**config.mk**
```make
export PLATFORM = asap7
export DESIGN_NAME = vth_read_detector
export DESIGN_NICKNAME = d
export VERILOG_FILES = /design/src/rtl/nvm_read_pkg.sv /design/src/rtl/vth_level_slicer.sv /design/src/rtl/vth_read_detector.sv
export SDC_FILE = /design/constraint.sdc
export NUM_CORES = 1
export LEC_CHECK = 0
export BUFFER_PORTS_ARGS = -buffer_cell BUFx2_ASAP7_75t_R
export CORE_MARGIN = 0.75
export CORE_UTILIZATION = 43
export CORNER = BC
export CTS_CLUSTER_SIZE = 16
export DETAILED_ROUTE_END_ITERATION = 7
export GPL_ROUTABILITY_DRIVEN = 0
export HOLD_SLACK_MARGIN = 6.0
export PLACE_DENSITY = 0.67
export SYNTH_ARGS = -nofsm -noshare
export SYNTH_HDL_FRONTEND = slang
export SYNTH_SLANG_ARGS = --single-unit
```
**constraint.sdc**
```tcl
# times in ps, capacitances in fF
create_clock -name clk -period 560 [get_ports clk]
set_clock_uncertainty 10 [all_clocks]
set_input_delay 112 -clock clk [delete_from_list [all_inputs] [get_ports clk]]
set_output_delay 112 -clock clk [all_outputs]
set_load 5 [all_outputs]
```
**src/rtl/nvm_read_pkg.sv**
```systemverilog
// Shared constants and helpers for the NVM read-side hard-decision path.
package nvm_read_pkg;

  localparam int unsigned DEF_CELLS_PER_WORD = 16;
  localparam int unsigned DEF_DATA_W         = 32;
  localparam int unsigned LEVEL_W            = 2;
  localparam int unsigned NUM_LEVELS         = 4;

  typedef logic [LEVEL_W-1:0] level_t;

  localparam level_t GRAY_L0 = 2'b11;
  localparam level_t GRAY_L1 = 2'b10;
  localparam level_t GRAY_L2 = 2'b00;
  localparam level_t GRAY_L3 = 2'b01;

  // Adjacent levels differ in one bit so a one-level misread costs one bit error.
  function automatic level_t level_to_gray(input level_t lvl);
    case (lvl)
      2'd0:    return GRAY_L0;
      2'd1:    return GRAY_L1;
      2'd2:    return GRAY_L2;
      default: return GRAY_L3;
    endcase
  endfunction

endpackage

```
**src/rtl/vth_level_slicer.sv**
```systemverilog
// Stage 1: slices a signed cell voltage against three read references.
module vth_level_slicer
  import nvm_read_pkg::*;
#(
  parameter int unsigned DATA_W = DEF_DATA_W
) (
  input  logic                     clk,
  input  logic                     reset,
  input  logic                     in_valid,
  input  logic signed [DATA_W-1:0] in_voltage,
  input  logic signed [DATA_W-1:0] ref0,
  input  logic signed [DATA_W-1:0] ref1,
  input  logic signed [DATA_W-1:0] ref2,
  output logic                     cell_valid,
  output level_t                   cell_level
);

  logic   ge0, ge1, ge2;
  level_t level_c;

  // Counting passed refs keeps the result defined for any reference ordering.
  assign ge0     = (in_voltage >= ref0);
  assign ge1     = (in_voltage >= ref1);
  assign ge2     = (in_voltage >= ref2);
  assign level_c = LEVEL_W'(ge0) + LEVEL_W'(ge1) + LEVEL_W'(ge2);

  always_ff @(posedge clk or posedge reset) begin
    if (reset) begin
      cell_valid <= 1'b0;
      cell_level <= '0;
    end else begin
      cell_valid <= in_valid;
      if (in_valid) cell_level <= level_c;
    end
  end

endmodule

```
**src/rtl/vth_read_detector.sv**
```systemverilog
// Hard-decision read detector: level slicing, Gray word packing and
// per-level occupancy histograms.
module vth_read_detector
  import nvm_read_pkg::*;
#(
  parameter int unsigned CELLS_PER_WORD = DEF_CELLS_PER_WORD,
  parameter int unsigned DATA_W         = DEF_DATA_W,
  parameter int unsigned CNT_W          = 16
) (
  input  logic                             clk,
  input  logic                             reset,
  input  logic                             in_valid,
  input  logic signed [DATA_W-1:0]         in_voltage,
  input  logic signed [DATA_W-1:0]         ref0,
  input  logic signed [DATA_W-1:0]         ref1,
  input  logic signed [DATA_W-1:0]         ref2,
  input  logic                             resync,
  input  logic                             clear_stats,
  output logic                             cell_valid,
  output logic [1:0]                       cell_level,
  output logic                             word_valid,
  output logic [2*CELLS_PER_WORD-1:0]      level_word,
  output logic [CNT_W-1:0]                 hist0,
  output logic [CNT_W-1:0]                 hist1,
  output logic [CNT_W-1:0]                 hist2,
  output logic [CNT_W-1:0]                 hist3
);

  localparam int unsigned IDX_W  = $clog2(CELLS_PER_WORD);
  localparam int unsigned WORD_W = LEVEL_W * CELLS_PER_WORD;
  localparam int unsigned LAST   = CELLS_PER_WORD - 1;
  localparam logic [CNT_W-1:0] CNT_MAX = '1;

  logic [IDX_W-1:0]  index;
  logic [IDX_W-1:0]  idx_eff;
  logic [WORD_W-1:0] shadow;
  logic [WORD_W-1:0] shadow_next;
  logic              last_c;
  level_t            gray_c;
  logic [CNT_W-1:0]  hist [NUM_LEVELS];

  vth_level_slicer #(.DATA_W(DATA_W)) u_slicer (
    .clk        (clk),
    .reset      (reset),
    .in_valid   (in_valid),
    .in_voltage (in_voltage),
    .ref0       (ref0),
    .ref1       (ref1),
    .ref2       (ref2),
    .cell_valid (cell_valid),
    .cell_level (cell_level)
  );

  // A resync arriving with a cell places that cell at index 0.
  assign idx_eff = resync ? '0 : index;
  assign gray_c  = level_to_gray(cell_level);
  assign last_c  = cell_valid && (idx_eff == IDX_W'(LAST));

  always_comb begin
    shadow_next = shadow;
    for (int k = 0; k < int'(CELLS_PER_WORD); k++) begin
      if (cell_valid && (idx_eff == IDX_W'(k))) shadow_next[LEVEL_W*k +: LEVEL_W] = gray_c;
    end
  end

  // Packer: shadow bits are never cleared, only overwritten by later cells.
  always_ff @(posedge clk or posedge reset) begin
    if (reset) begin
      index      <= '0;
      shadow     <= '0;
      level_word <= '0;
      word_valid <= 1'b0;
    end else begin
      shadow     <= shadow_next;
      word_valid <= last_c;
      if (last_c) level_word <= shadow_next;
      if (cell_valid) index <= last_c ? '0 : idx_eff + IDX_W'(1);
      else if (resync) index <= '0;
    end
  end

  // Saturating occupancy counters; a clear drops any same-cycle increment.
  always_ff @(posedge clk or posedge reset) begin
    if (reset) begin
      for (int l = 0; l < int'(NUM_LEVELS); l++) hist[l] <= '0;
    end else if (clear_stats) begin
      for (int l = 0; l < int'(NUM_LEVELS); l++) hist[l] <= '0;
    end else if (cell_valid && (hist[cell_level] != CNT_MAX)) begin
      hist[cell_level] <= hist[cell_level] + CNT_W'(1);
    end
  end

  assign hist0 = hist[0];
  assign hist1 = hist[1];
  assign hist2 = hist[2];
  assign hist3 = hist[3];

endmodule

```
==> run_results.csv, run 1 <==
group,metric,value,unit
die,boundaryPins,233,
power,intPower,692,uW
finish,seq_area,50.8,um^2
logic_synthesis,synth_ff_type,"DFFASRHQNx1",
routing,final_antenna_net_count,0,
finish,synthToLayoutAreaGrowth,21.7,%
die,dieArea,362,um^2
routing,drt_iter0_drc,250,
clock_tree,clockRootBuffer,"BUFx4",
finish,drive_gt1_share,40.4,%
logic_synthesis,synth_area,132,um^2
routing,drc,0,
critical_path,crit_arrival,441,ps
critical_path,regToRegStartpoint,"u_slicer.cell_level[1]$_DFFE_PP0P_",
logic_synthesis,synth_common_cells,"INVx1, DFFASRHQNx1, NAND2x1",
routing,wl_per_cell,2.02,um
timing,finalHoldViolations,0,
outcome,status,"finished, final reports clean",
global_routing,grt_pass1_wl,4.61,mm
timing,grt_setup_unrepaired,"no",
clock_tree,clk_path_buf_depth,2,
logic_synthesis,yosys_warnings,1,
logic_synthesis,async_flop_share,100,%
power,swShare,40.4,%
timing,finalCritPeriodShare,71.6,%
routing,wl_m4,295,um
worst_hold_path,worstHoldPathType,"reg -> reg",
clock_tree,clock_sinks,134,
clock_tree,cts_setup_buffers,0,
timing,setup_violations,0,
place,post-dp-hpwl,2.21,mm
timing,drv_slew,0,
routing,firstDrtPassIters,4,
logic_synthesis,syn_avg_cell_area,0.136,um^2
routing,viasPerCell,6.82,
power,combinationalPowerShare,37.9,%
finish,fin_nets,1439,
global_routing,grt_usage,9.86,%
critical_path,required,600,ps
routing,vias,9855,
finish,fill_cells,1616,
timing,min_period,401,ps
die,core,302,um^2
worst_hold_path,min_from,"hist3[9]$_DFFE_PP0P_",
logic_synthesis,synth-seq-cells,134,
clock_tree,cts_max_level,4,
clock_tree,clkTransAtPathRegs,14,ps
clock_tree,ctsHoldBuffers,0,
power,ir_drop,2.73,mV
power,power.density,7210,nW/um^2
die,dieHeight,19.0,um
critical_path,cp_max_fo,83,
power,pwr-share-clk,33.2,%
logic_synthesis,synth_area_leaders,"DFFASRHQNx1, OAI22x1, INVx1, XNOR2x2, NAND2x1",
routing,wl,2.92,mm
clock_tree,insertion_delay,64,ps
die,num_rows,64,
clock_tree,cts_resized,0,
finish,utilization,53.2,%
power,netSwitchingPower,469,uW
logic_synthesis,yosys.cell_count.top_type,"INVx1",
clock_tree,cts_buffers,17,
power,p_leak,0.0837,uW
critical_path,crit_type,"reg -> reg",
logic_synthesis,syn_inst,970,
power,pwr-share-seq,28.9,%
finish,multiInputGateArea,67.1,um^2
routing,wl_m2,1.09,mm
global_routing,overflow,0,
logic_synthesis,synth.distinct_cells,39,
critical_path,critPathLaunchType,"flop",
timing,worst_pin_slew,228,ps
global_routing,grt_pass1_vias,9304,
logic_synthesis,synth_top_area_cell,"DFFASRHQNx1",
critical_path,endpoint_kind,"flop",
timing,slew_headroom,28.7,%
critical_path,startpoint,"u_slicer.cell_level[1]$_DFFE_PP0P_",
logic_synthesis,yosysSeqAreaShare,38.4,%
routing,routed-wl-m3,1.41,mm
die,die_width,19.0,um
global_routing,grt_max_degree,84,
timing,max_freq,2490,MHz
finish,diodes,0,
clock_tree,cts_tree,"done",
logic_synthesis,synth_top_area_share,38.4,%
place,portBuffers,232,
run,drv_cap,0,
die,initial_core_util,43.7,%
timing,finalSetupTns,0,ps
==> stage by stage <==
stage | setup slack [ps] | cells | cell area (um^2) | hold slack [ps] | total power (uW)
detailed placement | 172 | 1414 | 154 | 28.6 | 779
finish | 159 | 1446 | 161 | 28.7 | 1160
global placement | 171 | 1414 | 154 | 28.2 | 778
CTS | 178 | 1446 | 161 | 28.8 | 1160
floorplan | 180 | 1103 | 138 | 27.0 | 718
global route | 152 | 1446 | 161 | 29.2 | 1200
==> final timing paths <==
path	endpoint	slack [ps]	cells past startpoint
hold / removal	hist3[9]$_DFFE_PP0P_	29	1
setup / recovery	hist2[2]$_DFFE_PP0P_	159	8
min in group asynchronous	hist0[3]$_DFFE_PP0P_	59	2
max in group asynchronous	level_word[31]$_DFFE_PP0P_	352	3
setup reg to reg	hist2[2]$_DFFE_PP0P_	159	8
hold reg to reg	hist3[9]$_DFFE_PP0P_	29	1
==> logic make-up (layout without fill, tap and decap cells) <==
kind of cell	after synthesis	in the layout	synth area share, %
compound gates	294	294	27.1
buf+inv	251	466	10.8
flops	134	134	38.4
other cells	1	134	0.0331
xor+xnor	55	55	6.67
simple gates	206	206	14.0
fa+ha+maj	29	29	2.93
==> worst max-delay path: stages, from the launching register on <==
cell,delay [ps]
DFFASRHQNx1,42
BUFx6f,27
NAND2x1,29
OA211x2,25
OA222x2,37
AND4x2,37
AND3x4,28
AO21x1,79
OAI22x1,21
==> per-layer routing <==
| metal | track usage, % | share of wire, % | vias to the layer above |
|---|---|---|---|
| M7 | 0 | 0 | - |
| M6 | 0 | 0 | 0 |
| M5 | 3.33 | 4.5 | 0 |
| M4 | 3.60 | 10 | 139 |
| M3 | 19.6 | 48 | 557 |
| M2 | 21.9 | 37 | 5385 |
| M1 | - | - | 3774 |
==> final cells by class <==
| type | instances | share of cell area, % |
|---|---|---|
| sequential | 134 | 31.6 |
| multi-input combinational | 584 | 41.7 |
| clock buffer | 17 | 2.09 |
| clock inverter | 15 | 2.51 |
| tie | 134 | 3.64 |
| timing repair buffer | 236 | 10.8 |
| inverter | 198 | 5.41 |
| tap | 128 | 2.32 |
==> cells in the final DEF, fill, tap and decap left out, types with 4 or more instances in the layout <==
cell,count
AND2x2,33
AND3x1,10
AND4x1,4
AO21x1,53
AO221x1,13
AO22x1,11
AO31x2,4
AOI21x1,15
AOI22x1,12
BUFx10,16
BUFx2,232
CKINVDCx6p67,6
DFFASRHQNx1,134
INVx1,196
MAJx2,28
NAND2x1,82
NOR2x1,21
OA211x2,45
OA21x2,57
OAI22x1,72
OR2x2,30
OR3x1,9
OR4x1,13
TIEHIx1,134
XNOR2x2,46
XOR2x2,9
==> sequential cells by signal, indices dropped and copies added (netlist names) <==
register and flops:
word_valid 1, hist0 16, hist2 16, shadow 30, u_slicer.cell_level 2, hist3 16
hist1 16, u_slicer.cell_valid 1, level_word 32, index 4
==> power groups by stage <==
stage	registers [uW]	logic, uW	clock network (uW)
final	335	440	386
after global routing	337	459	402
after CTS	335	440	388
after detailed placement	341	437	0
after global placement	341	437	0
after floorplan	341	377	0
No activity file was read; power rests on OpenSTA's default activity.
==> run 2, diff against run 1 <==
- clock period: 560 -> 385 ps (I/O delays scaled with it)
==> run 2 against run 1 <==
- via count is 2.0% higher
- sequential power increased by 46%
- critical path type unchanged
- sequential share of layout area increased by 0.089 points
- highest routed layer unchanged
- fmax grew 18%
- final cell count increased by 0.69%
- total power increased by 46%
- register-to-register slack worse by 110 ps
==> run_results.csv, run 2 (same netlist as run 1, synthesis figures left out) <==
group,metric,value,unit
finish,diodes,0,
global_routing,grt_usage,9.95,%
die,core,302,um^2
timing,max_freq,2940,MHz
timing,fin_hold_ws,21.0,ps
power,netSwitchingPower,652,uW
routing,drt_iter0_drc,209,
power,pwr-share-seq,28.8,%
timing,finalHoldViolations,0,
global_routing,grt_max_degree,62,
finish,layout_common_cells,"BUFx2, INVx1, DFFASRHQNx1, TIEHIx1, NAND2x1",
timing,finalCritPeriodShare,88.4,%
critical_path,crit_type,"reg -> reg",
clock_tree,cts_buffers,17,
power,power.density,10500,nW/um^2
timing,min_period,341,ps
clock_tree,cts_tree,"done",
critical_path,crit_arrival,377,ps
power,p_leak,0.0848,uW
routing,wl,2.95,mm
die,dieArea,362,um^2
place,place_ws,30.4,ps
clock_tree,clock_sinks,134,
global_routing,grt_pass1_vias,9589,
die,boundaryPins,233,
routing,viasPerCell,6.91,
timing,worst_pin_slew,162,ps
clock_tree,cts_setup_buffers,0,
die,die_width,19.0,um
finish,top_regs,"level_word: 32 flops, shadow: 30 flops",
routing,vias,10100,
power,intPower,1040,uW
finish,fin_nets,1449,
finish,drive_gt1_share,40.9,%
finish,largest_register_ffs,32,
clock_tree,clockRootBuffer,"BUFx4",
clock_tree,cts_max_level,4,
finish,layout_commonest_cell,"BUFx2",
critical_path,endpoint_kind,"flop",
clock_tree,insertion_delay,63,ps
finish,max_flop_register,"level_word",
place,portBuffers,232,
routing,wl_per_cell,2.03,um
finish,synthToLayoutAreaGrowth,21.4,%
timing,final.setup.worst_slack,44.5,ps
routing,final_antenna_net_count,0,
run,drv_cap,0,
timing,slew_headroom,49.3,%
timing,drv_slew,0,
die,initial_core_util,43.7,%
worst_hold_path,worstHoldPathType,"in -> reg",
global_routing,overflow,0,
critical_path,required,421,ps
power,total_power,1690,uW
outcome,status,"finished, final reports clean",
place,place_area,154,um^2
timing,grt_setup_unrepaired,"no",
finish,post-route-cell-area,160,um^2
routing,firstDrtPassIters,4,
critical_path,critPathLaunchType,"flop",
global_routing,grt_pass1_wl,4.65,mm
critical_path,cp_max_fo,31,
clock_tree,clkTransAtPathRegs,13,ps
power,pwr-share-clk,33.3,%
place,post-dp-hpwl,2.28,mm
clock_tree,clk_path_buf_depth,2,
power,combinationalPowerShare,37.9,%
timing,setup_violations,0,
power,ir_drop,3.41,mV
routing,drc,0,
die,num_rows,64,
timing,finalSetupTns,0,ps
power,swShare,38.6,%
die,dieHeight,19.0,um
## run 2: changes by cell type in the layout (fill, tap and decap cells not counted)
cell,previous run,this run
BUFx3,2,11
BUFx8,0,1
CKINVDCx6p67,6,1
BUFx12,0,2
INVx4,1,3
INVx5,1,5
CKINVDCx8,2,0
INVx3,3,1
BUFx2,232,233
## run 2: per-layer routing
metal / routed length [um] / part of all wire [%] / up-vias / GRT usage (%)
M1: - / - / 3794 / -
M2: 1090 / 37 / 5535 / 21.4
M3: 1420 / 48 / 573 / 19.9
M4: 316 / 11 / 153 / 4.19
M5: 124 / 4.2 / 0 / 3.25
M6: 0 / 0 / 0 / 0
M7: 0 / 0 / - / 0
## run 2: through the flow
stage | utilization (%) | std cells
6_report | 53.1 | 1456
5_1_grt | 53.1 | 1456
4_1_cts | 53.1 | 1456
3_5_place_dp | 51.0 | 1423
3_3_place_gp | 51.0 | 1423
2_1_floorplan | - | 1103
## run 2: path summary, 6_finish.rpt
| check | from | endpoint | slack [ps] | cells after the start |
|---|---|---|---|---|
| max in group asynchronous | reset | hist3[7]$_DFFE_PP0P_ | 241 | 3 |
| worst min-delay path | in_valid | u_slicer.cell_valid$_DFF_PP0_ | 21 | 2 |
| min in group asynchronous | reset | u_slicer.cell_level[0]$_DFFE_PP0P_ | 26 | 2 |
| worst max-delay path | u_slicer.cell_level[1]$_DFFE_PP0P_ | hist0[2]$_DFFE_PP0P_ | 44 | 10 |
| worst max register to register | u_slicer.cell_level[1]$_DFFE_PP0P_ | hist0[2]$_DFFE_PP0P_ | 44 | 10 |
| worst min register to register | hist3[3]$_DFFE_PP0P_ | hist3[3]$_DFFE_PP0P_ | 29 | 1 |
## run 2: area by class of cell
| class | count | area [um^2] |
|---|---|---|
| Clock inverter | 12 | 2.08 |
| Multi-Input combinational cell | 584 | 67.1 |
| Tap cell | 128 | 3.73 |
| Clock buffer | 20 | 4.01 |
| Timing Repair Buffer | 246 | 18.2 |
| Sequential cell | 134 | 50.8 |
| Fill cell | 1657 | 142 |
| Tie cell | 134 | 5.86 |
| Inverter | 198 | 8.70 |
## run 2: critical path, cell delays in order (launching register included)
cell	delay [ps]
DFFASRHQNx1	38
BUFx3	29
BUFx6f	31
NAND2x1	15
OA211x2	22
OA22x2	19
AND4x2	33
AND3x4	28
NAND2x2	11
AO31x2	44
OAI22x1	21
## run 2: timing repair
| item | 4_1_cts | 5_1_grt |
|---|---|---|
| resized for setup | 0 | 0 |
| hold endpoints to repair | 1 | 0 |
| hold buffers | 1 | 0 |
## run 2: power groups by stage
| stage | registers, uW | logic, uW | clock network [uW] |
|---|---|---|---|
| 2_1_floorplan | 495 | 548 | 0 |
| 3_3_place_gp | 496 | 637 | 0 |
| 3_5_place_dp | 497 | 640 | 0 |
| 4_1_cts | 488 | 642 | 569 |
| 5_1_grt | 490 | 670 | 589 |
| 6_report | 488 | 641 | 563 |
